This run uses the ASAP7 PDK with modified .lib files. The gates' delay, capacitance and power values were changed, so the results differ from those of the original ASAP7. The other PDK files (.lef, .gds, wire RC) are unchanged.

<file path="src/rtl/lbus_mko_pkg.sv">
// ---------------------------------------------------------------------------
// lbus_mko_pkg
//   Shared definitions for the MKO local-bus initiator:
//     - lbus_state_e : access sequencer states
//     - MKO0..MKO4, MKO_INT_REG : window codes carried in address bits [15:13]
//     - TMO_RDATA    : read value returned when the slave never acknowledges
//     - CNT_W        : width of the wait/hold counter
//     - win_sel()    : extracts the window code from a bus address
// ---------------------------------------------------------------------------
package lbus_mko_pkg;

    typedef enum logic [2:0] {
        IDLE,
        SETUP,
        STROBE,
        WAIT,
        HOLD,
        RELEASE,
        RESP
    } lbus_state_e;

    localparam logic [2:0] MKO0        = 3'b000;
    localparam logic [2:0] MKO1        = 3'b001;
    localparam logic [2:0] MKO2        = 3'b010;
    localparam logic [2:0] MKO3        = 3'b011;
    localparam logic [2:0] MKO4        = 3'b100;
    localparam logic [2:0] MKO_INT_REG = 3'b101;

    localparam logic [15:0] TMO_RDATA = 16'hFFFF;

    // Wide enough for TIMEOUT_CYCLES up to 255; the counter saturates there.
    localparam int CNT_W = 8;

    function automatic logic [2:0] win_sel(input logic [15:0] addr);
        return addr[15:13];
    endfunction

endpackage

</file>
<file path="src/rtl/lbus_mko_master_if.sv">
// ---------------------------------------------------------------------------
// lbus_mko_master_if
//   Bundles the requester handshake and the local-bus signals of the MKO
//   initiator.
//     master modport : the initiator's view (drives bus + response)
//     slave  modport : requester/slave view (drives request + acknowledge)
//   Request : req_valid, req_ready, req_we, req_addr, req_wdata
//   Response: rsp_valid, rsp_rdata, rsp_timeout
//   Bus     : Adr_slave_i_lbus_reg, We_slave_i_lbus_reg, Dat_slave_io_lbus,
//             ack_access_str, ack_access_reg_3, Dat_slave_o_lbus, ack_set_reg
// ---------------------------------------------------------------------------
interface lbus_mko_master_if #(
    parameter int WB_DATA_WIDTH = 16,
    parameter int WB_ADDR_WIDTH = 16
);
    logic                     req_valid;
    logic                     req_ready;
    logic                     req_we;
    logic [WB_ADDR_WIDTH-1:0] req_addr;
    logic [WB_DATA_WIDTH-1:0] req_wdata;

    logic                     rsp_valid;
    logic [WB_DATA_WIDTH-1:0] rsp_rdata;
    logic                     rsp_timeout;

    logic [WB_ADDR_WIDTH-1:0] Adr_slave_i_lbus_reg;
    logic                     We_slave_i_lbus_reg;
    logic [WB_DATA_WIDTH-1:0] Dat_slave_io_lbus;
    logic                     ack_access_str;
    logic                     ack_access_reg_3;
    logic [WB_DATA_WIDTH-1:0] Dat_slave_o_lbus;
    logic                     ack_set_reg;

    modport master (
        input  req_valid, req_we, req_addr, req_wdata,
        output req_ready,
        output rsp_valid, rsp_rdata, rsp_timeout,
        output Adr_slave_i_lbus_reg, We_slave_i_lbus_reg, Dat_slave_io_lbus,
        output ack_access_str, ack_access_reg_3,
        input  Dat_slave_o_lbus, ack_set_reg
    );

    modport slave (
        output req_valid, req_we, req_addr, req_wdata,
        input  req_ready,
        input  rsp_valid, rsp_rdata, rsp_timeout,
        input  Adr_slave_i_lbus_reg, We_slave_i_lbus_reg, Dat_slave_io_lbus,
        input  ack_access_str, ack_access_reg_3,
        output Dat_slave_o_lbus, ack_set_reg
    );

endinterface

</file>
<file path="src/rtl/lbus_wait_counter.sv">
// ---------------------------------------------------------------------------
// lbus_wait_counter
//   Saturating cycle counter for the acknowledge wait and the window hold.
//     CLK_32, RESET_N : clock, async active-low reset
//     clr             : synchronous clear (takes priority over inc)
//     inc             : count this cycle
//     hold_done       : count >= HOLD_CYCLES-1
//     tmo_hit         : count == TIMEOUT_CYCLES-1
// ---------------------------------------------------------------------------
module lbus_wait_counter #(
    parameter int HOLD_CYCLES    = 4,
    parameter int TIMEOUT_CYCLES = 64
) (
    input  logic CLK_32,
    input  logic RESET_N,
    input  logic clr,
    input  logic inc,
    output logic hold_done,
    output logic tmo_hit
);
    import lbus_mko_pkg::*;

    logic [CNT_W-1:0] cnt;

    // Saturate at all-ones so a stuck HOLD can never wrap back below the
    // hold threshold.
    always_ff @(posedge CLK_32 or negedge RESET_N) begin
        if (!RESET_N)
            cnt <= '0;
        else if (clr)
            cnt <= '0;
        else if (inc && (cnt != '1))
            cnt <= cnt + 1'b1;
    end

    assign hold_done = (cnt >= CNT_W'(HOLD_CYCLES - 1));
    assign tmo_hit   = (cnt == CNT_W'(TIMEOUT_CYCLES - 1));

endmodule

</file>
<file path="src/rtl/lbus_mko_master.sv">
// ---------------------------------------------------------------------------
// lbus_mko_master
//   Local-bus initiator for the MKO slave windows. Takes one request at a
//   time, presents address/we/data, fires a one-cycle access strobe, holds
//   the access window until the slave acknowledges (or the wait times out),
//   then returns read data and a timeout flag with a one-cycle rsp_valid.
//     CLK_32  : 32 MHz local-bus clock
//     RESET_N : asynchronous active-low reset
//     bus     : lbus_mko_master_if.master (request, response and bus pins)
//
//   Sequence: IDLE -> SETUP -> STROBE -> WAIT -> HOLD -> RELEASE -> RESP
//   (timeout skips HOLD). The counter is cleared leaving STROBE, so it reads
//   0 in the first WAIT cycle and counts WAIT+HOLD cycles after the strobe.
// ---------------------------------------------------------------------------
module lbus_mko_master #(
    parameter int WB_DATA_WIDTH  = 16,
    parameter int WB_ADDR_WIDTH  = 16,
    parameter int HOLD_CYCLES    = 4,
    parameter int TIMEOUT_CYCLES = 64
) (
    input  logic                  CLK_32,
    input  logic                  RESET_N,
    lbus_mko_master_if.master     bus
);
    import lbus_mko_pkg::*;

    lbus_state_e state;
    logic        cnt_clr;
    logic        cnt_inc;
    logic        hold_done;
    logic        tmo_hit;

    assign cnt_clr       = (state == STROBE);
    assign cnt_inc       = (state == WAIT) || (state == HOLD);
    assign bus.req_ready = (state == IDLE);

    lbus_wait_counter #(
        .HOLD_CYCLES    (HOLD_CYCLES),
        .TIMEOUT_CYCLES (TIMEOUT_CYCLES)
    ) u_wait_counter (
        .CLK_32    (CLK_32),
        .RESET_N   (RESET_N),
        .clr       (cnt_clr),
        .inc       (cnt_inc),
        .hold_done (hold_done),
        .tmo_hit   (tmo_hit)
    );

    always_ff @(posedge CLK_32 or negedge RESET_N) begin
        if (!RESET_N) begin
            state                    <= IDLE;
            bus.Adr_slave_i_lbus_reg <= '0;
            bus.We_slave_i_lbus_reg  <= 1'b0;
            bus.Dat_slave_io_lbus    <= '0;
            bus.ack_access_str       <= 1'b0;
            bus.ack_access_reg_3     <= 1'b0;
            bus.rsp_valid            <= 1'b0;
            bus.rsp_rdata            <= '0;
            bus.rsp_timeout          <= 1'b0;
        end else begin
            case (state)
                IDLE: begin
                    // Bus fields are latched here and left untouched until
                    // the next accept, so they are stable a full cycle ahead
                    // of the strobe.
                    if (bus.req_valid) begin
                        bus.Adr_slave_i_lbus_reg <= bus.req_addr;
                        bus.We_slave_i_lbus_reg  <= bus.req_we;
                        bus.Dat_slave_io_lbus    <= bus.req_wdata;
                        state                    <= SETUP;
                    end
                end
                SETUP: begin
                    bus.ack_access_str   <= 1'b1;
                    bus.ack_access_reg_3 <= 1'b1;
                    state                <= STROBE;
                end
                STROBE: begin
                    bus.ack_access_str <= 1'b0;
                    state              <= WAIT;
                end
                WAIT: begin
                    // Acknowledge is tested first so it wins a tie with the
                    // final timeout cycle.
                    if (bus.ack_set_reg) begin
                        bus.rsp_rdata   <= bus.Dat_slave_o_lbus;
                        bus.rsp_timeout <= 1'b0;
                        state           <= HOLD;
                    end else if (tmo_hit) begin
                        bus.rsp_rdata        <= WB_DATA_WIDTH'(TMO_RDATA);
                        bus.rsp_timeout      <= 1'b1;
                        bus.ack_access_reg_3 <= 1'b0;
                        state                <= RELEASE;
                    end
                end
                HOLD: begin
                    // Keeps the window open long enough for the slave's
                    // clk_16 STRBD/SELECT generation; a late acknowledge
                    // already satisfies this and leaves after one cycle.
                    if (hold_done) begin
                        bus.ack_access_reg_3 <= 1'b0;
                        state                <= RELEASE;
                    end
                end
                RELEASE: begin
                    // Window is low this cycle so the slave drops its ack.
                    bus.rsp_valid <= 1'b1;
                    state         <= RESP;
                end
                RESP: begin
                    bus.rsp_valid <= 1'b0;
                    state         <= IDLE;
                end
                default: begin
                    bus.ack_access_str   <= 1'b0;
                    bus.ack_access_reg_3 <= 1'b0;
                    bus.rsp_valid        <= 1'b0;
                    state                <= IDLE;
                end
            endcase
        end
    end

endmodule

</file>
<file path="src/flat_wrapper.sv">
// flat-port wrapper written by rule: the top's interface ports become plain ports
module lbus_mko_master_flat import lbus_mko_pkg::*;
#(
    parameter int WB_DATA_WIDTH  = 16,
    parameter int WB_ADDR_WIDTH  = 16,
    parameter int HOLD_CYCLES    = 4,
    parameter int TIMEOUT_CYCLES = 64
)
  (CLK_32, RESET_N, bus_req_valid, bus_req_we, bus_req_addr, bus_req_wdata, bus_req_ready, bus_rsp_valid, bus_rsp_rdata, bus_rsp_timeout, bus_Adr_slave_i_lbus_reg, bus_We_slave_i_lbus_reg, bus_Dat_slave_io_lbus, bus_ack_access_str, bus_ack_access_reg_3, bus_Dat_slave_o_lbus, bus_ack_set_reg);
  lbus_mko_master_if #(.WB_DATA_WIDTH(WB_DATA_WIDTH), .WB_ADDR_WIDTH(WB_ADDR_WIDTH)) bus_i ();
  input  logic CLK_32;
  input  logic RESET_N;
  input wire logic [$bits(bus_i.req_valid)-1:0] bus_req_valid;
  input wire logic [$bits(bus_i.req_we)-1:0] bus_req_we;
  input wire logic [$bits(bus_i.req_addr)-1:0] bus_req_addr;
  input wire logic [$bits(bus_i.req_wdata)-1:0] bus_req_wdata;
  output wire logic [$bits(bus_i.req_ready)-1:0] bus_req_ready;
  output wire logic [$bits(bus_i.rsp_valid)-1:0] bus_rsp_valid;
  output wire logic [$bits(bus_i.rsp_rdata)-1:0] bus_rsp_rdata;
  output wire logic [$bits(bus_i.rsp_timeout)-1:0] bus_rsp_timeout;
  output wire logic [$bits(bus_i.Adr_slave_i_lbus_reg)-1:0] bus_Adr_slave_i_lbus_reg;
  output wire logic [$bits(bus_i.We_slave_i_lbus_reg)-1:0] bus_We_slave_i_lbus_reg;
  output wire logic [$bits(bus_i.Dat_slave_io_lbus)-1:0] bus_Dat_slave_io_lbus;
  output wire logic [$bits(bus_i.ack_access_str)-1:0] bus_ack_access_str;
  output wire logic [$bits(bus_i.ack_access_reg_3)-1:0] bus_ack_access_reg_3;
  input wire logic [$bits(bus_i.Dat_slave_o_lbus)-1:0] bus_Dat_slave_o_lbus;
  input wire logic [$bits(bus_i.ack_set_reg)-1:0] bus_ack_set_reg;
  assign bus_i.req_valid = bus_req_valid;
  assign bus_i.req_we = bus_req_we;
  assign bus_i.req_addr = bus_req_addr;
  assign bus_i.req_wdata = bus_req_wdata;
  assign bus_req_ready = bus_i.req_ready;
  assign bus_rsp_valid = bus_i.rsp_valid;
  assign bus_rsp_rdata = bus_i.rsp_rdata;
  assign bus_rsp_timeout = bus_i.rsp_timeout;
  assign bus_Adr_slave_i_lbus_reg = bus_i.Adr_slave_i_lbus_reg;
  assign bus_We_slave_i_lbus_reg = bus_i.We_slave_i_lbus_reg;
  assign bus_Dat_slave_io_lbus = bus_i.Dat_slave_io_lbus;
  assign bus_ack_access_str = bus_i.ack_access_str;
  assign bus_ack_access_reg_3 = bus_i.ack_access_reg_3;
  assign bus_i.Dat_slave_o_lbus = bus_Dat_slave_o_lbus;
  assign bus_i.ack_set_reg = bus_ack_set_reg;
  lbus_mko_master #(.WB_DATA_WIDTH(WB_DATA_WIDTH), .WB_ADDR_WIDTH(WB_ADDR_WIDTH), .HOLD_CYCLES(HOLD_CYCLES), .TIMEOUT_CYCLES(TIMEOUT_CYCLES)) u_core (.CLK_32(CLK_32), .RESET_N(RESET_N), .bus(bus_i));
endmodule
</file>
<file path="config.mk">
export PLATFORM = asap7
export DESIGN_NAME = lbus_mko_master_flat
export DESIGN_NICKNAME = d
export VERILOG_FILES = /design/src/rtl/lbus_mko_pkg.sv /design/src/rtl/lbus_mko_master_if.sv /design/src/rtl/lbus_wait_counter.sv /design/src/rtl/lbus_mko_master.sv /design/src/flat_wrapper.sv
export SDC_FILE = /design/constraint.sdc
export NUM_CORES = 1
export LEC_CHECK = 0
export BUFFER_PORTS_ARGS = -buffer_cell BUFx2_ASAP7_75t_R
export CAP_MARGIN = 20
export CORE_MARGIN = 2
export CORE_UTILIZATION = 53
export CORNER = TC
export CTS_CLUSTER_SIZE = 12
export DETAILED_ROUTE_END_ITERATION = 8
export HOLD_SLACK_MARGIN = 15.0
export PLACE_DENSITY = 0.86
export SLEW_MARGIN = 15
export SYNTH_ARGS = -nofsm -noshare
export SYNTH_HDL_FRONTEND = slang
export SYNTH_SLANG_ARGS = --single-unit
export TC_NLDM_LIB_FILES = /design/modified/asap7sc7p5t_AO_RVT_TT_nldm_211120.lib /design/modified/asap7sc7p5t_INVBUF_RVT_TT_nldm_220122.lib /design/modified/asap7sc7p5t_OA_RVT_TT_nldm_211120.lib /design/modified/asap7sc7p5t_SIMPLE_RVT_TT_nldm_211120.lib /design/modified/asap7sc7p5t_SEQ_RVT_TT_nldm_220123.lib
</file>
<file path="constraint.sdc">
# times in ps, capacitances in fF
create_clock -name CLK_32 -period 300 [get_ports CLK_32]
set_clock_uncertainty 15 [all_clocks]
set_input_delay 60 -clock CLK_32 [delete_from_list [all_inputs] [get_ports CLK_32]]
set_output_delay 60 -clock CLK_32 [all_outputs]
set_load 10 [all_outputs]
</file>
<file path="asap7_excerpts/config.mk">
# Excerpt of asap7/config.mk
# The design's config.mk overrides what is set with ?=.
export DONT_USE_CELLS          = *x1p*_ASAP7* *xp*_ASAP7*
export DONT_USE_CELLS          += SDF* ICG*
export PLACE_DENSITY ?= 0.60
export MIN_ROUTING_LAYER       ?= M2
export MIN_CLK_ROUTING_LAYER   ?= M4
export MAX_ROUTING_LAYER       ?= M7
</file>
<file path="asap7_excerpts/tech.lef">
# Excerpt of asap7/lef/asap7_tech_1x_201209.lef
LAYER M2
  TYPE ROUTING ;
  DIRECTION HORIZONTAL ;
  WIDTH 0.018 ;
  PITCH 0.045 0.036 ;
END M2
LAYER M3
  TYPE ROUTING ;
  DIRECTION VERTICAL ;
  PITCH 0.036 ;
  WIDTH 0.018 ;
END M3
LAYER M4
  TYPE ROUTING ;
  DIRECTION HORIZONTAL ;
  PITCH 0.048 ;
  WIDTH 0.024 ;
END M4
LAYER M5
  TYPE ROUTING ;
  DIRECTION VERTICAL ;
  PITCH 0.048 ;
  WIDTH 0.024 ;
END M5
LAYER M6
  TYPE ROUTING ;
  DIRECTION HORIZONTAL ;
  PITCH 0.064 ;
  WIDTH 0.032 ;
END M6
LAYER M7
  TYPE ROUTING ;
  DIRECTION VERTICAL ;
  PITCH 0.064 ;
  WIDTH 0.032 ;
  TYPE ROUTING ;
  DIRECTION VERTICAL ;
END M7
# Excerpt of asap7/lef/asap7sc7p5t_28_R_1x_220121a.lef
SITE asap7sc7p5t
  CLASS CORE ;
  SIZE 0.054 BY 0.270 ;
END asap7sc7p5t
</file>
<file path="asap7_excerpts/setRC.tcl">
# Excerpt of asap7/setRC.tcl
# kohm/um and fF/um, for estimates until the routed wires are extracted.
set_layer_rc -layer M2 -resistance 4.62311E-02 -capacitance 1.84542E-01
set_layer_rc -layer M3 -resistance 3.63251E-02 -capacitance 1.53955E-01
set_layer_rc -layer M4 -resistance 2.03083E-02 -capacitance 1.89434E-01
set_layer_rc -layer M5 -resistance 1.93005E-02 -capacitance 1.71593E-01
set_layer_rc -layer M6 -resistance 1.18619E-02 -capacitance 1.76146E-01
set_layer_rc -layer M7 -resistance 1.25311E-02 -capacitance 1.47030E-01
set_wire_rc -signal -resistance 3.23151E-02 -capacitance 1.73323E-01
set_wire_rc -clock -resistance 5.13971E-02 -capacitance 1.44549E-01
</file>
<file path="asap7_excerpts/modified/cells.lib">
/* modified .lib (not the original values) */
/* An excerpt, not the whole library; the values are the modified ones that the flow read. It holds,
   for a selection of cell families, the type with the most instances after synthesis (run 1). Some
   cells of the worst setup path after layout (run 1) are included. Delay tables are given for some
   arcs of that path, cut to the rows and columns near its slews and loads. The other tables are
   samples, cut to their first index points. Units and nominal conditions, the same in each file,
   are given once. Everything else is left out. */
/* /design/modified/asap7sc7p5t_AO_RVT_TT_nldm_211120.lib (modified) */
library (asap7sc7p5t_AO_RVT_TT_nldm_211120) {
  delay_model : table_lookup;
  capacitive_load_unit (1,ff);
  leakage_power_unit : "1pW";
  time_unit : "1ps";
  voltage_unit : "1V";
  nom_voltage : 0.7;
  lu_table_template (delay_template_7x7_x1) {
    variable_1 : input_net_transition;
    variable_2 : total_output_net_capacitance;
  }
  power_lut_template (power_template_7x7_x1) {
    variable_1 : input_transition_time;
    variable_2 : total_output_net_capacitance;
  }
  cell (AO21x1_ASAP7_75t_R) {
    area : 0.08748;
    leakage_power () {
      value : 106.773;
    }
    pin (Y) {
      direction : output;
      function : "(A1 * A2) + (B)";
      internal_power () {
        related_pin : "B";
        when : "(!A1 * !A2)";
        rise_power (power_template_7x7_x1) {
          index_1 ("5, 10, 20");
          index_2 ("0.72, 1.44");
          values ( \
            "0.120276, 0.1251", \
            "0.115325, 0.119877", \
            "0.110475, 0.114311" \
          );
        }
      }
    }
    pin (A1) {
      direction : input;
      capacitance : 0.4337;
    }
    pin (A2) {
      direction : input;
      capacitance : 0.444616;
    }
    pin (B) {
      direction : input;
      capacitance : 0.445175;
    }
  }
  cell (AOI21x1_ASAP7_75t_R) {
    area : 0.11664;
    pin (Y) {
      direction : output;
      function : "(!A1 * !B) + (!A2 * !B)";
      timing () {
        related_pin : "A2";
        timing_sense : negative_unate;
        timing_type : combinational;
        cell_rise (delay_template_7x7_x1) {
          index_1 ("20, 40");
          index_2 ("0.36, 0.72");
          values ( \
            "17.4567, 19.7628", \
            "21.944, 24.747" \
          );
        }
      }
    }
    pin (A1) {
      direction : input;
      capacitance : 0.867766;
    }
    pin (A2) {
      direction : input;
      capacitance : 0.751365;
    }
    pin (B) {
      direction : input;
      capacitance : 0.884809;
    }
  }
}
/* /design/modified/asap7sc7p5t_INVBUF_RVT_TT_nldm_220122.lib (modified) */
library (asap7sc7p5t_INVBUF_RVT_TT_nldm_211120) {
  lu_table_template (delay_template_7x7_x1) {
    variable_1 : input_net_transition;
    variable_2 : total_output_net_capacitance;
  }
  power_lut_template (power_template_7x7_x1) {
    variable_1 : input_transition_time;
    variable_2 : total_output_net_capacitance;
  }
  cell (BUFx2_ASAP7_75t_R) {
    area : 0.0729;
    leakage_power () {
      value : 128.24;
    }
    pin (Y) {
      direction : output;
      function : "A";
    }
    pin (A) {
      direction : input;
      capacitance : 0.357967;
    }
  }
  cell (BUFx6f_ASAP7_75t_R) {
    area : 0.1458;
    pin (Y) {
      direction : output;
      function : "A";
      timing () {
        related_pin : "A";
        timing_sense : positive_unate;
        timing_type : combinational;
        cell_fall (delay_template_7x7_x1) {
          index_1 ("10, 20, 40");
          index_2 ("2.88, 5.76, 11.52, 23.04");
          values ( \
            "13.0875, 14.7528, 17.5407, 22.5146", \
            "15.7327, 17.3744, 20.1626, 25.1246", \
            "20.1825, 21.9057, 24.7907, 29.7935" \
          );
        }
      }
    }
    pin (A) {
      direction : input;
      capacitance : 0.805923;
    }
  }
  cell (INVx1_ASAP7_75t_R) {
    area : 0.04374;
    leakage_power () {
      value : 43.485;
    }
    pin (Y) {
      direction : output;
      function : "!A";
      timing () {
        related_pin : "A";
        timing_sense : negative_unate;
        timing_type : combinational;
        cell_fall (delay_template_7x7_x1) {
          index_1 ("40, 80");
          index_2 ("1.44, 2.88");
          values ( \
            "16.2186, 22.3707", \
            "21.5833, 30.2089" \
          );
        }
      }
      internal_power () {
        related_pin : "A";
        rise_power (power_template_7x7_x1) {
          index_1 ("5, 10");
          index_2 ("0.72, 1.44, 2.88");
          values ( \
            "0.154402, 0.158441, 0.161171", \
            "0.147621, 0.151432, 0.152599" \
          );
        }
      }
    }
    pin (A) {
      direction : input;
      capacitance : 0.557935;
    }
  }
}
/* /design/modified/asap7sc7p5t_OA_RVT_TT_nldm_211120.lib (modified) */
library (asap7sc7p5t_OA_RVT_TT_nldm_211120) {
  lu_table_template (delay_template_7x7_x1) {
    variable_1 : input_net_transition;
    variable_2 : total_output_net_capacitance;
  }
  cell (OA21x2_ASAP7_75t_R) {
    area : 0.10206;
    leakage_power () {
      value : 151.149;
    }
    pin (Y) {
      direction : output;
      function : "(A1 * B) + (A2 * B)";
      timing () {
        related_pin : "A1";
        timing_sense : positive_unate;
        timing_type : combinational;
        cell_rise (delay_template_7x7_x1) {
          index_1 ("5, 10, 20");
          index_2 ("1.44, 2.88");
          values ( \
            "20.4039, 23.9713", \
            "21.8751, 25.4401", \
            "25.0772, 28.5881" \
          );
        }
      }
    }
    pin (A1) {
      direction : input;
      capacitance : 0.416013;
    }
    pin (A2) {
      direction : input;
      capacitance : 0.438668;
    }
    pin (B) {
      direction : input;
      capacitance : 0.42949;
    }
  }
}
/* /design/modified/asap7sc7p5t_SIMPLE_RVT_TT_nldm_211120.lib (modified) */
library (asap7sc7p5t_SIMPLE_RVT_TT_nldm_211120) {
  lu_table_template (delay_template_7x7_x1) {
    variable_1 : input_net_transition;
    variable_2 : total_output_net_capacitance;
  }
  cell (AND3x1_ASAP7_75t_R) {
    area : 0.08748;
    leakage_power () {
      value : 148.117;
    }
    pin (Y) {
      direction : output;
      function : "(A * B * C)";
    }
    pin (A) {
      direction : input;
      capacitance : 0.613345;
    }
    pin (B) {
      direction : input;
      capacitance : 0.575136;
    }
    pin (C) {
      direction : input;
      capacitance : 0.574382;
    }
  }
  cell (AND3x4_ASAP7_75t_R) {
    area : 0.20412;
    pin (Y) {
      direction : output;
      function : "(A * B * C)";
      timing () {
        related_pin : "A";
        timing_sense : positive_unate;
        timing_type : combinational;
        cell_rise (delay_template_7x7_x1) {
          index_1 ("20, 40, 80");
          index_2 ("2.88, 5.76, 11.52, 23.04");
          values ( \
            "37.1101, 42.3654, 51.1221, 66.5916", \
            "44.0107, 49.2034, 58.1051, 73.5699", \
            "53.3268, 58.686, 67.6251, 83.4595" \
          );
        }
      }
    }
    pin (A) {
      direction : input;
      capacitance : 1.03471;
    }
    pin (B) {
      direction : input;
      capacitance : 0.990957;
    }
    pin (C) {
      direction : input;
      capacitance : 1.02418;
    }
  }
  cell (NAND2x1_ASAP7_75t_R) {
    area : 0.08748;
    leakage_power () {
      value : 87.5861;
    }
    pin (Y) {
      direction : output;
      function : "(!A) + (!B)";
      timing () {
        related_pin : "A";
        timing_sense : negative_unate;
        timing_type : combinational;
        cell_rise (delay_template_7x7_x1) {
          index_1 ("5, 10");
          index_2 ("0.72, 1.44");
          values ( \
            "10.3771, 13.3413", \
            "12.0925, 15.154" \
          );
        }
      }
    }
    pin (A) {
      direction : input;
      capacitance : 0.861459;
    }
    pin (B) {
      direction : input;
      capacitance : 0.861588;
    }
  }
  cell (NOR2x1_ASAP7_75t_R) {
    area : 0.08748;
    leakage_power () {
      value : 98.4754;
    }
    pin (Y) {
      direction : output;
      function : "(!A * !B)";
      timing () {
        related_pin : "A";
        timing_sense : negative_unate;
        timing_type : combinational;
        cell_rise (delay_template_7x7_x1) {
          index_1 ("5, 10, 20");
          index_2 ("0.72, 1.44, 2.88");
          values ( \
            "11.1104, 14.469, 21.0856", \
            "12.9104, 16.2955, 22.9465", \
            "15.7682, 19.535, 26.2217" \
          );
        }
      }
    }
    pin (A) {
      direction : input;
      capacitance : 0.811102;
    }
    pin (B) {
      direction : input;
      capacitance : 0.823916;
    }
  }
  cell (OR4x1_ASAP7_75t_R) {
    area : 0.10206;
    leakage_power () {
      value : 94.1565;
    }
    pin (Y) {
      direction : output;
      function : "(A) + (B) + (C) + (D)";
      timing () {
        related_pin : "A";
        timing_sense : positive_unate;
        timing_type : combinational;
        cell_rise (delay_template_7x7_x1) {
          index_1 ("5, 10");
          index_2 ("0.72, 1.44");
          values ( \
            "11.472, 14.0779", \
            "12.9127, 15.5062" \
          );
        }
      }
    }
    pin (A) {
      direction : input;
      capacitance : 0.411361;
    }
    pin (B) {
      direction : input;
      capacitance : 0.38078;
    }
    pin (C) {
      direction : input;
      capacitance : 0.377966;
    }
    pin (D) {
      direction : input;
      capacitance : 0.39139;
    }
  }
  cell (TIEHIx1_ASAP7_75t_R) {
    area : 0.04374;
    leakage_power () {
      value : 0.806686;
    }
    pin (H) {
      direction : output;
      function : "1";
    }
  }
  cell (XNOR2x1_ASAP7_75t_R) {
    area : 0.17496;
    leakage_power () {
      value : 223.054;
    }
    pin (Y) {
      direction : output;
      function : "(A * B) + (!A * !B)";
      timing () {
        related_pin : "A";
        timing_sense : positive_unate;
        timing_type : combinational;
        when : "B";
        cell_rise (delay_template_7x7_x1) {
          index_1 ("5, 10, 20");
          index_2 ("0.72, 1.44, 2.88");
          values ( \
            "25.7314, 28.6322, 33.2608", \
            "27.6477, 30.4209, 35.1559", \
            "31.8267, 34.5859, 39.3764" \
          );
        }
      }
    }
    pin (A) {
      direction : input;
      capacitance : 1.0333;
    }
    pin (B) {
      direction : input;
      capacitance : 1.03112;
    }
  }
}
/* /design/modified/asap7sc7p5t_SEQ_RVT_TT_nldm_220123.lib (modified) */
library (asap7sc7p5t_SEQ_RVT_TT_nldm_220123) {
  lu_table_template (delay_template_7x7) {
    variable_1 : input_net_transition;
    variable_2 : total_output_net_capacitance;
  }
  power_lut_template (passive_power_template_7x1) {
    variable_1 : input_transition_time;
  }
  cell (DFFASRHQNx1_ASAP7_75t_R) {
    area : 0.37908;
    leakage_power () {
      value : 424.176;
    }
    pin (QN) {
      direction : output;
      function : "IQN";
      timing () {
        related_pin : "CLK";
        timing_sense : non_unate;
        timing_type : rising_edge;
        cell_fall (delay_template_7x7) {
          index_1 ("10, 20, 40");
          index_2 ("0.72, 1.44");
          values ( \
            "60.5111, 67.0408", \
            "64.2714, 70.8029", \
            "70.6084, 77.1477" \
          );
        }
      }
    }
    pin (CLK) {
      direction : input;
      capacitance : 0.430496;
      internal_power () {
        when : "(!D * !RESETN * !SETN * !QN)";
        rise_power (passive_power_template_7x1) {
          index_1 ("5, 10");
          values ( \
            "0.267014, 0.264108" \
          );
        }
      }
    }
    pin (D) {
      direction : input;
      capacitance : 0.522361;
    }
    pin (RESETN) {
      direction : input;
      capacitance : 0.688005;
    }
    pin (SETN) {
      direction : input;
      capacitance : 1.00389;
    }
    ff (IQN,IQNN) {
      clear : "!SETN";
      clocked_on : "CLK";
      next_state : "!D";
      preset : "!RESETN";
    }
  }
}
</file>
(results with the modified .lib)
-- Cells and area after synthesis (run 1), for the excerpt's cell types
- instances and area (cell type ; number ; area (um^2)):
    INVx1 ; 78 ; 3.412
    DFFASRHQNx1 ; 64 ; 24.261
    AO21x1 ; 38 ; 3.324
    NOR2x1 ; 36 ; 3.149
    AND3x1 ; 20 ; 1.750
    AOI21x1 ; 18 ; 2.100
    BUFx2 ; 12 ; 0.875
    OA21x2 ; 6 ; 0.612
    XNOR2x1 ; 4 ; 0.700
    BUFx6f ; 4 ; 0.583
    OR4x1 ; 3 ; 0.306
    AND3x4 ; 2 ; 0.408
    NAND2x1 ; 2 ; 0.175
    TIEHIx1 ; 1 ; 0.044
    other types (16) ; 34 ; 3.616
    total ; 322 ; 45.315

-- Cell delays on the worst setup path of the routed design (run 1)
Loads are pin plus wire capacitance. Wire resistance can move a delay away from a plain table lookup.
- path kind: reg-to-reg
- clock arrival at the launching flip-flop: 39.7 ps
- arcs (cell type ; pins ; edges ; input wire delay (ps) ; input transition (ps) ; fanout ; output load (fF) ; cell delay (ps) ; arrival at the output (ps)):
    DFFASRHQNx1 ; CLK -> QN ; rise -> fall ; 0.0 ; 21.0 ; 1 ; 0.86 ; 65.9 ; 105.6
    BUFx6f ; A -> Y ; fall -> fall ; 0.1 ; 24.8 ; 8 ; 5.61 ; 18.2 ; 123.9
    INVx1 ; A -> Y ; fall -> rise ; 0.1 ; 8.7 ; 6 ; 3.69 ; 18.1 ; 142.1
    AND3x4 ; A -> Y ; rise -> rise ; 0.4 ; 32.9 ; 16 ; 10.80 ; 53.7 ; 196.1
    INVx1 ; A -> Y ; rise -> fall ; 1.5 ; 42.5 ; 3 ; 2.04 ; 19.1 ; 216.7
    AO21x1 ; B -> Y ; fall -> fall ; 0.1 ; 22.0 ; 1 ; 0.82 ; 35.7 ; 252.5
    BUFx6f ; A -> Y ; fall -> fall ; 0.0 ; 14.8 ; 17 ; 15.52 ; 18.7 ; 271.2
    AOI21x1 ; A2 -> Y ; fall -> rise ; 4.0 ; 22.1 ; 1 ; 0.69 ; 20.0 ; 295.2
- arrival: 295.3 ps
- required time: 304.5 ps
- path slack: 9.2 ps

(results with the modified .lib)
==> impl_metrics.env, run 1 <==
export IMPL_finalCriticalPeriod_ps=290.8
export IMPL_max_clock_path_buffers=2
export IMPL_placementRows=33
export IMPL_netlist_top_cells_count="INVx1, DFFASRHQNx1, AO21x1, NOR2x1, AND3x1"
export IMPL_seq_area_frac_synth_pct=53.54
export IMPL_yosys_top_cell_by_area="DFFASRHQNx1"
export IMPL_cts_reportedPaths_clkPinSlew_ps=22
export IMPL_routedLengthm2_um=356
export IMPL_num_antenna_cells=0
export IMPL_grt_max_degree=65
export IMPL_h_tree_depth=3
export IMPL_die_w_um=13.25
export IMPL_synthToLayoutAreaGrowth_pct=29.92
export IMPL_post_cts_setup_repair_bufs=0
export IMPL_power_density_mw_per_mm2=28870
export IMPL_coreArea_um2=81.79
export IMPL_fillers=430
export IMPL_layout_area_seq_um2=24.26
export IMPL_flop_and_latch_count_out_of_synthesis=64
export IMPL_routed_via_count=3313
export IMPL_finalWirelength_um=996
export IMPL_timing_max_slew_rel_slack_pct=30.69
export IMPL_route_antenna_remaining_nets=0
export IMPL_avgSynthCellArea_um2=0.1407
export IMPL_clock_tree_root_cell="BUFx2"
export IMPL_share_of_final_layout_standard_cells_stronger_than_drive_strength_1_pct=31.73
export IMPL_share_of_the_synthesized_area_in_the_top_cell_type_pct=53.54
export IMPL_synthTopCellsByArea="DFFASRHQNx1, INVx1, AO21x1"
export IMPL_synth_most_common_cell="INVx1"
export IMPL_timing_final_crit_share_pct=96.93
export IMPL_area_occupied_by_multi_input_gates_um2=15.62
export IMPL_globalRoute_totalOverflow=0
export IMPL_detail_route_vias_per_cell=5.874
export IMPL_tritoncts_num_sinks=64
export IMPL_max_cap_violations=0
export IMPL_timing_hold_worst_class="in -> async"
export IMPL_placement_setup_worst_slack_ps=10.38
export IMPL_netlist_area_um2=45.32
export IMPL_total_leakage_power_nw=44.42
export IMPL_cell_count_after_synthesis=322
export IMPL_fp_dieH_um=13.25
export IMPL_drt_iter0_markers=147
export IMPL_finish_net_count=546
export IMPL_worst_endpoint_required_ps=305
export IMPL_max_vdd_ir_drop_mv=8.568
export IMPL_tritoncts_num_buffers=9
export IMPL_fin_setup_tns_ps=0
export IMPL_timing_final_hold_violations=0
export IMPL_transition_at_the_pin_with_the_smallest_max_transition_slack_ps=221.8
export IMPL_unrepaired_setup_endpoints_after_global_routing="false"
export IMPL_status="complete, no violations"
export IMPL_endpoint_kind="flip-flop"
export IMPL_first_pass_iters=3
export IMPL_first_global_vias=3141
export IMPL_routedWlPerCell_um=1.766
export IMPL_gr_usage_all_layers_pct=6.882
export IMPL_drc=0
export IMPL_cts_hold_buf=0
export IMPL_post_cts_resized=0
export IMPL_finalMaxSlewViolations=0
export IMPL_synth_ff_type="DFFASRHQNx1"
export IMPL_final_setup_viol_count=0
export IMPL_netlist_cell_type_count=30
export IMPL_worst_setup_path_start_kind="flip-flop"
export IMPL_place_gp_congestion=0.5456
export IMPL_critPathArrivalTime_ps=295
export IMPL_dr_wl_m4_um=108
export IMPL_start_util_pct=55.40
export IMPL_worst_slack_ps=9.213
export IMPL_cts_tree="built"
export IMPL_yosysWarningCount=1
export IMPL_asyncSetResetFlopFracSynth_pct=100.0
export IMPL_worstSetupPathType="reg -> reg"
export IMPL_fin_total_pwr_mw=1.700
export IMPL_floorplan_die_area_um2=175.5
export IMPL_dr_wl_m3_um=470
export IMPL_detailed_placement_wirelength_estimate_um=801.8
export IMPL_boundaryPins=107
export IMPL_grt_first_pass_wirelength_um=1577
export IMPL_achievable_frequency_mhz=3439
export IMPL_placement_io_buffers=106
export IMPL_worst_path_max_fanout=17
export IMPL_insertion_delay_ps=40
[stage by stage]
step / hold slack (ps) / std cells / util (%) / cell area, um2
after global placement: 52.33 / 548 / 70.25 / 57.46
after floorplan: 21.30 / 385 / - / 48.07
after global routing: 19.40 / 564 / 71.98 / 58.87
after CTS: 22.43 / 564 / 71.98 / 58.87
after detailed placement: 52.26 / 548 / 70.25 / 57.46
final: 17.69 / 564 / 71.98 / 58.87
[final timing paths]
kind	from	endpoint	slack (ps)	cells after the start
max in group asynchronous	RESET_N	u_core.state[0]	190	1
max reg2reg	u_core.state[0]	u_core.bus.rsp_rdata[8]	9	7
max	u_core.state[0]	u_core.bus.rsp_rdata[8]	9	7
min	RESET_N	u_core.bus.Adr_slave_i_lbus_reg[5]	18	1
min in group CLK_32	bus_req_addr[12]	u_core.bus.Adr_slave_i_lbus_reg[12]	23	2
min reg2reg	u_core.bus.rsp_rdata[10]	u_core.bus.rsp_rdata[10]	51	1
[worst max-delay path, cell delays in order, from the launching register on]
cell and delay (ps):
DFFASRHQNx1 66, BUFx6f 18, INVx1 18, AND3x4 54
INVx1 19, AO21x1 36, BUFx6f 19, AOI21x1 20
[cell families after synthesis]
group	Yosys count	share of synthesized area, %
buf+inv	100	11.90
simple gates	80	16.54
compound gates	73	16.38
flops	64	53.54
xor+xnor	4	1.544
other cells	1	0.09653
[metal layers]
layer | part of all wire (%) | GRT usage [%] | vias up
M2 | 36 | 14.80 | 1759
M4 | 11 | 2.584 | 58
M6 | 0 | 0 | 0
M3 | 47 | 13.16 | 233
M5 | 6.0 | 3.329 | 0
M7 | 0 | 0 | -
M1 | - | - | 1263
[report_power, final]
part           total (mW)  leakage [nW]  switching [mW]  internal [mW]
clock               0.195          1.47          0.0798          0.115
combinational        1.03          26.7           0.601          0.434
sequential          0.470          16.3          0.0680          0.402
total                1.70          44.4           0.749          0.951
[area by class of cell]
class / count / share of cell area (%)
inverter: 80 / 5.993
tap: 66 / 3.269
multi-input combinational: 157 / 26.52
timing repair buffer: 117 / 15.85
sequential: 64 / 41.21
clock buffer: 13 / 2.055
clock inverter: 3 / 0.3467
tie: 64 / 4.755
[cells in the final DEF (no fill, tap or decap), drive strengths merged]
cell type and count:
NAND2 2, OR5 1, INV 83, AO21 39
DFFASRHQN 64, AND5 1, OA21 6, OA211 5
AND4 2, XNOR2 4, AOI211 2, OR2 3
OR3 3, AOI21 18, AND3 22, TIEHI 64
NOR3 1, NOR2 36, BUF 130, AO32 1
OR4 3, OAI21 2, AND2 6
Note: power is estimated with default switching activity, not from simulation.
==> run 2: changes to the inputs <==
- BUFFER_PORTS_ARGS: -buffer_cell BUFx2_ASAP7_75t_R -> not set
- CORE_UTILIZATION: 53 -> 60
- DONT_BUFFER_PORTS: not set -> 1
- PLACE_DENSITY: 0.86 -> 0.82
(results with the modified .lib)
==> run 2 against run 1 <==
- die area decreased by 8.2%
- clock-buffer cell count decreased by 1
- final cell count decreased by 13%
- first-iteration DRC count decreased by 38%
- sequential power increased by 0.9%
- critical endpoint is now u_core.bus.ack_access_reg_3
==> impl_metrics.env, run 2 (synthesis results as in run 1) <==
export IMPL_finalMaxSlewViolations=0
export IMPL_layout_commonest_cell="INVx1"
export IMPL_num_antenna_cells=0
export IMPL_clock_tree_root_cell="BUFx2"
export IMPL_first_global_vias=2841
export IMPL_route_antenna_remaining_nets=0
export IMPL_grt_first_pass_wirelength_um=1476
export IMPL_tritoncts_num_buffers=9
export IMPL_routedWlPerCell_um=1.959
export IMPL_post_cts_resized=0
export IMPL_coreArea_um2=71.86
export IMPL_most_common_layout_cells="INVx1, DFFASRHQNx1, TIEHIx1, BUFx2, AO21x1"
export IMPL_worstSetupPathType="reg -> reg"
export IMPL_p_switching_mw=0.7328
export IMPL_start_util_pct=63.06
export IMPL_finish_net_count=476
export IMPL_h_tree_depth=3
export IMPL_drc=0
export IMPL_grt_max_degree=65
export IMPL_routed_via_count=3072
export IMPL_timing_final_crit_share_pct=96.47
export IMPL_fp_dieH_um=12.69
export IMPL_sw_frac_of_total_pct=47.56
export IMPL_placementRows=31
export IMPL_routedLengthm2_um=319
export IMPL_total_leakage_power_nw=39.80
export IMPL_dr_wl_m4_um=112
export IMPL_power_density_mw_per_mm2=28690
export IMPL_power_combinational_fraction_pct=56.8
export IMPL_clock_power_share_pct=12.4
export IMPL_critPathArrivalTime_ps=295
export IMPL_max_vdd_ir_drop_mv=6.199
export IMPL_synthToLayoutAreaGrowth_pct=18.50
export IMPL_tritoncts_num_sinks=64
export IMPL_p_int_mw=0.8079
export IMPL_timing_max_slew_rel_slack_pct=38.06
export IMPL_endpoint_kind="flip-flop"
export IMPL_worst_path_max_fanout=4
export IMPL_detailed_placement_wirelength_estimate_um=717.9
export IMPL_finalCriticalPeriod_ps=289.4
export IMPL_hold_slack_ps=24.09
export IMPL_place_gp_congestion=0.5528
export IMPL_drt_iter0_markers=91
export IMPL_fin_setup_tns_ps=0
export IMPL_first_pass_iters=4
export IMPL_finalWirelength_um=958
export IMPL_cts_reportedPaths_clkPinSlew_ps=22
export IMPL_timing_final_hold_violations=0
export IMPL_worst_setup_path_start_kind="flip-flop"
export IMPL_detail_route_vias_per_cell=6.282
export IMPL_share_of_final_layout_standard_cells_stronger_than_drive_strength_1_pct=20.37
export IMPL_die_w_um=12.69
export IMPL_boundaryPins=107
export IMPL_globalRoute_totalOverflow=0
export IMPL_status="complete, no violations"
export IMPL_max_clock_path_buffers=2
export IMPL_worst_endpoint_required_ps=305
export IMPL_seq_power_share_pct=30.8
export IMPL_achievable_frequency_mhz=3455
export IMPL_floorplan_die_area_um2=161.0
export IMPL_dr_wl_m3_um=441
export IMPL_insertion_delay_ps=40
export IMPL_transition_at_the_pin_with_the_smallest_max_transition_slack_ps=198.2
export IMPL_placement_io_buffers=0
export IMPL_max_cap_violations=0
export IMPL_gr_usage_all_layers_pct=7.081
export IMPL_unrepaired_setup_endpoints_after_global_routing="false"
export IMPL_final_setup_viol_count=0
export IMPL_cts_tree="built"
export IMPL_timing_hold_worst_class="in -> reg"
-- run 2: final cells by class --
type	count	area, um2
clock buffers	12	1.181
clock inverters	3	0.2041
fillers	343	18.17
inverters	80	3.528
multi-input cells	157	15.62
flip-flops and latches	64	24.26
well taps	62	1.808
tie cells	64	2.799
repair buffers	47	4.301
-- run 2: critical path: stages (launching register included) --
cell	delay [ps]
DFFASRHQNx1	79
AND4x1	44
AND5x1	57
OA21x2	24
AO21x1	20
AO21x2	30
-- run 2: final timing paths --
| kind | slack [ps] | cells past startpoint | to | from |
|---|---|---|---|---|
| worst min register to register | 51 | 1 | u_core.bus.rsp_rdata[10] | u_core.bus.rsp_rdata[10] |
| worst max register to register | 11 | 5 | u_core.bus.ack_access_reg_3 | u_core.u_wait_counter.cnt[3] |
| worst max-delay path | 11 | 5 | u_core.bus.ack_access_reg_3 | u_core.u_wait_counter.cnt[3] |
| max in group asynchronous | 194 | 1 | u_core.bus.rsp_rdata[3] | RESET_N |
| worst min-delay path | 24 | 2 | u_core.bus.Dat_slave_io_lbus[11] | bus_req_wdata[11] |
| min in group asynchronous | 25 | 1 | u_core.bus.We_slave_i_lbus_reg | RESET_N |
-- run 2: power groups by stage --
stage	Combinational (mW)	Sequential (mW)	Clock [mW]
floorplan	0.814	0.468	0
global placement	0.853	0.477	0
detailed placement	0.860	0.480	0
CTS	0.877	0.474	0.193
global route	0.901	0.481	0.201
finish	0.875	0.474	0.192
-- run 2: metal layers --
metal | track usage, % | vias to the layer above | part of all wire, %
M1 | - | 1124 | -
M2 | 14.59 | 1628 | 33
M3 | 13.11 | 253 | 46
M4 | 2.830 | 67 | 12
M5 | 4.475 | 0 | 8.8
M6 | 0 | 0 | 0
M7 | 0 | - | 0
-- run 2: repair_timing --
action / CTS / global route
setup buffers: 0 / 0
endpoints found under the hold margin: 95 / 3
hold buffers: 32 / 3
-- run 2: through the flow --
stage | setup WS [ps] | std cells | utilization (%) | cell area [um2] | total power, mW
6_report | 10.59 | 489 | 74.72 | 53.70 | 1.541
5_1_grt | 4.857 | 489 | 74.72 | 53.70 | 1.583
4_1_cts | 12.27 | 486 | 74.42 | 53.48 | 1.544
3_5_place_dp | 12.12 | 439 | 69.24 | 49.76 | 1.341
3_3_place_gp | 17.49 | 439 | 69.24 | 49.76 | 1.330
2_1_floorplan | 21.31 | 385 | - | 48.07 | 1.282
==> run 3: changes to the inputs <==
- SYNTH_HIERARCHICAL: not set -> 1
- SYNTH_MINIMUM_KEEP_SIZE: not set -> 0
(results with the modified .lib)
==> run 3 against run 2 <==
- the flow now finishes with violations (setup timing)
- critical path depth increased by 3
- largest power group unchanged
- critical endpoint is now u_core/bus.rsp_rdata[13]
- non-clock buffer count increased by 17
- clock-buffer cell count decreased by 1
==> impl_metrics.env, run 3 <==
export IMPL_worst_setup_path_start_kind="flip-flop"
export IMPL_layout_commonest_cell="INVx1"
export IMPL_placementRows=31
export IMPL_power_density_mw_per_mm2=27510
export IMPL_synthToLayoutAreaGrowth_pct=19.60
export IMPL_placement_io_buffers=0
export IMPL_cts_reportedPaths_clkPinSlew_ps=21
export IMPL_finalCriticalPeriod_ps=301.3
export IMPL_reg2reg_launch_point="u_core/u_wait_counter/cnt[2]"
export IMPL_endpoint_kind="flip-flop"
export IMPL_placement_setup_worst_slack_ps=1.359
export IMPL_seq_power_share_pct=29.5
export IMPL_failed_checks="setup timing"
export IMPL_timing_final_hold_violations=0
export IMPL_share_of_the_synthesized_area_in_the_top_cell_type_pct=52.69
export IMPL_max_cap_violations=0
export IMPL_detailed_placement_wirelength_estimate_um=725.6
export IMPL_grt_first_pass_wirelength_um=1479
export IMPL_first_pass_iters=4
export IMPL_worstSetupPathType="reg -> reg"
export IMPL_netlist_cell_type_count=26
export IMPL_fp_dieH_um=12.76
export IMPL_drt_iter0_markers=131
export IMPL_finished_cell_area_um2=55.07
export IMPL_die_w_um=12.76
export IMPL_critPathLaunch="u_core/u_wait_counter/cnt[2]"
export IMPL_place_gp_congestion=0.5553
export IMPL_tritoncts_num_sinks=64
export IMPL_h_tree_depth=3
export IMPL_clock_power_share_pct=11.2
export IMPL_timing_final_crit_share_pct=100.4
export IMPL_final_setup_viol_count=6
export IMPL_power_combinational_fraction_pct=59.3
export IMPL_p_switching_mw=0.6896
export IMPL_max_vdd_ir_drop_mv=6.765
export IMPL_globalRoute_totalOverflow=0
export IMPL_yosys_top_cell_by_area="DFFASRHQNx1"
export IMPL_synth_most_common_cell="INVx1"
export IMPL_detail_route_vias_per_cell=6.339
export IMPL_route_antenna_remaining_nets=0
export IMPL_synth_ff_type="DFFASRHQNx1"
export IMPL_tritoncts_num_buffers=9
export IMPL_finish_net_count=480
export IMPL_p_int_mw=0.8251
export IMPL_max_clock_path_buffers=2
export IMPL_grt_max_degree=65
export IMPL_asyncSetResetFlopFracSynth_pct=100.0
export IMPL_routedWlPerCell_um=2.004
export IMPL_seq_area_frac_synth_pct=52.69
export IMPL_total_leakage_power_nw=44.19
export IMPL_netlist_area_um2=46.04
export IMPL_worst_slack_ps=-1.341
export IMPL_first_global_vias=2845
export IMPL_finalWirelength_um=986
export IMPL_netlist_top_cells_count="INVx1, DFFASRHQNx1, NOR2x1, AO21x1"
export IMPL_most_common_layout_cells="INVx1, DFFASRHQNx1, TIEHIx1, BUFx2, NOR2x1"
export IMPL_crit_end="u_core/bus.rsp_rdata[13]"
export IMPL_worstReg2RegEnd="u_core/bus.rsp_rdata[13]"
export IMPL_insertion_delay_ps=40
export IMPL_worst_endpoint_required_ps=319
export IMPL_timing_max_slew_rel_slack_pct=30.14
export IMPL_drc=0
export IMPL_achievable_frequency_mhz=3319
export IMPL_boundaryPins=107
export IMPL_synthTopCellsByArea="DFFASRHQNx1, NOR2x1, AO21x1"
export IMPL_worst_r2r_path_depth=8
export IMPL_status="finished, violations left"
export IMPL_gr_usage_all_layers_pct=7.112
export IMPL_num_antenna_cells=0
export IMPL_flop_and_latch_count_out_of_synthesis=64
export IMPL_worst_path_max_fanout=16
export IMPL_reg2reg_slack_ps=-1
export IMPL_share_of_final_layout_standard_cells_stronger_than_drive_strength_1_pct=29.30
export IMPL_start_util_pct=63.27
export IMPL_avgSynthCellArea_um2=0.1391
export IMPL_yosysWarningCount=34
export IMPL_transition_at_the_pin_with_the_smallest_max_transition_slack_ps=223.5
export IMPL_coreArea_um2=72.77
export IMPL_fillers=350
export IMPL_critPathArrivalTime_ps=320
export IMPL_finalMaxSlewViolations=0
export IMPL_routed_via_count=3119
export IMPL_cell_count_after_synthesis=331
export IMPL_clock_tree_root_cell="BUFx2"
export IMPL_cts_tree="built"
export IMPL_timing_hold_worst_class="in -> async"
export IMPL_unrepaired_setup_endpoints_after_global_routing="true"
export IMPL_sw_frac_of_total_pct=45.52
export IMPL_floorplan_die_area_um2=162.8
export IMPL_fin_total_pwr_mw=1.515
export IMPL_placedInstanceArea_um2=50.64
==> run 3: cell count changes after synthesis, moves of 11 or more <==
cell	delta
OR3x1	+14
AND3x1	-14
BUFx2	+15
OA21x2	+21
AOI21x1	-14
INVx1	-11
==> run 3: cell type report <==
cell class,count,area (um2),area share (%)
tap,62,1.808,3.283
timing repair buffer,64,6.707,12.18
tie,64,2.799,5.083
multi-input combinational,157,15.32,27.83
clock buffer,11,0.9769,1.774
sequential,64,24.26,44.06
clock inverter,3,0.2333,0.4236
inverter,67,2.960,5.375
==> run 3: through the flow <==
stage / util, % / TNS, ps / instances / hold WS, ps
after floorplan: - / -340.2 / 393 / 21.30
after global placement: 69.59 / 0 / 438 / 22.63
after detailed placement: 69.59 / 0 / 438 / 22.47
after CTS: 74.65 / -0.8737 / 484 / 15.14
after global routing: 75.68 / -84.76 / 492 / 17.76
final: 75.68 / -4.862 / 492 / 16.55
==> run 3: metal layers <==
layer | wire length, um | global-route usage, % | part of all wire (%)
M7 | 0 | 0 | 0
M6 | 0 | 0 | 0
M5 | 80 | 4.330 | 8.1
M4 | 119 | 3.091 | 12
M3 | 455 | 13.45 | 46
M2 | 330 | 14.36 | 33
==> run 3: timing repair <==
action,in CTS,in global routing
hold endpoints to repair,92,6
resized for setup,0,1
setup endpoints to repair,16,20
hold buffers,30,6
setup buffers,2,2
pin swaps,2,1
==> run 3: logic make-up (layout without fill, tap and decap cells) <==
group / count (synthesis) / after routing / share of synthesized area, %
and+or+nand+nor: 77 / 77 / 15.71
buffers and inverters: 108 / 145 / 14.38
other: 2 / 64 / 0.1900
DFF: 64 / 64 / 52.69
AOI/OAI and AO/OA: 80 / 80 / 17.04
==> run 3: power groups by stage <==
stage / Combinational, mW / Sequential, mW / Clock (mW)
global route: 0.923 / 0.452 / 0.180
finish: 0.898 / 0.447 / 0.170
CTS: 0.882 / 0.446 / 0.171
global placement: 0.858 / 0.450 / 0
floorplan: 0.832 / 0.444 / 0
detailed placement: 0.863 / 0.453 / 0
==> run 3: how the worst min path moves through the flow <==
| stage | start | endpoint | slack (ps) |
|---|---|---|---|
| final | RESET_N | u_core/bus.rsp_rdata[11] | 17 |
| after global routing | bus_ack_set_reg | u_core/bus.rsp_timeout | 18 |
| after CTS | bus_req_wdata[8] | u_core/bus.Dat_slave_io_lbus[8] | 15 |
| after detailed placement | RESET_N | u_core/bus.rsp_rdata[11] | 22 |
| after global placement | RESET_N | u_core/bus.rsp_rdata[11] | 23 |
| after floorplan | RESET_N | u_core/bus.Adr_slave_i_lbus_reg[0] | 21 |
==> run 3: critical path, stage by stage (launching register included) <==
cell and delay [ps]:
DFFASRHQNx1 78, OR4x1 43, INVx3 10, AND5x2 42, NOR2x1 16, OR4x1 32
BUFx6f 16, OR3x1 24, OA21x2 17
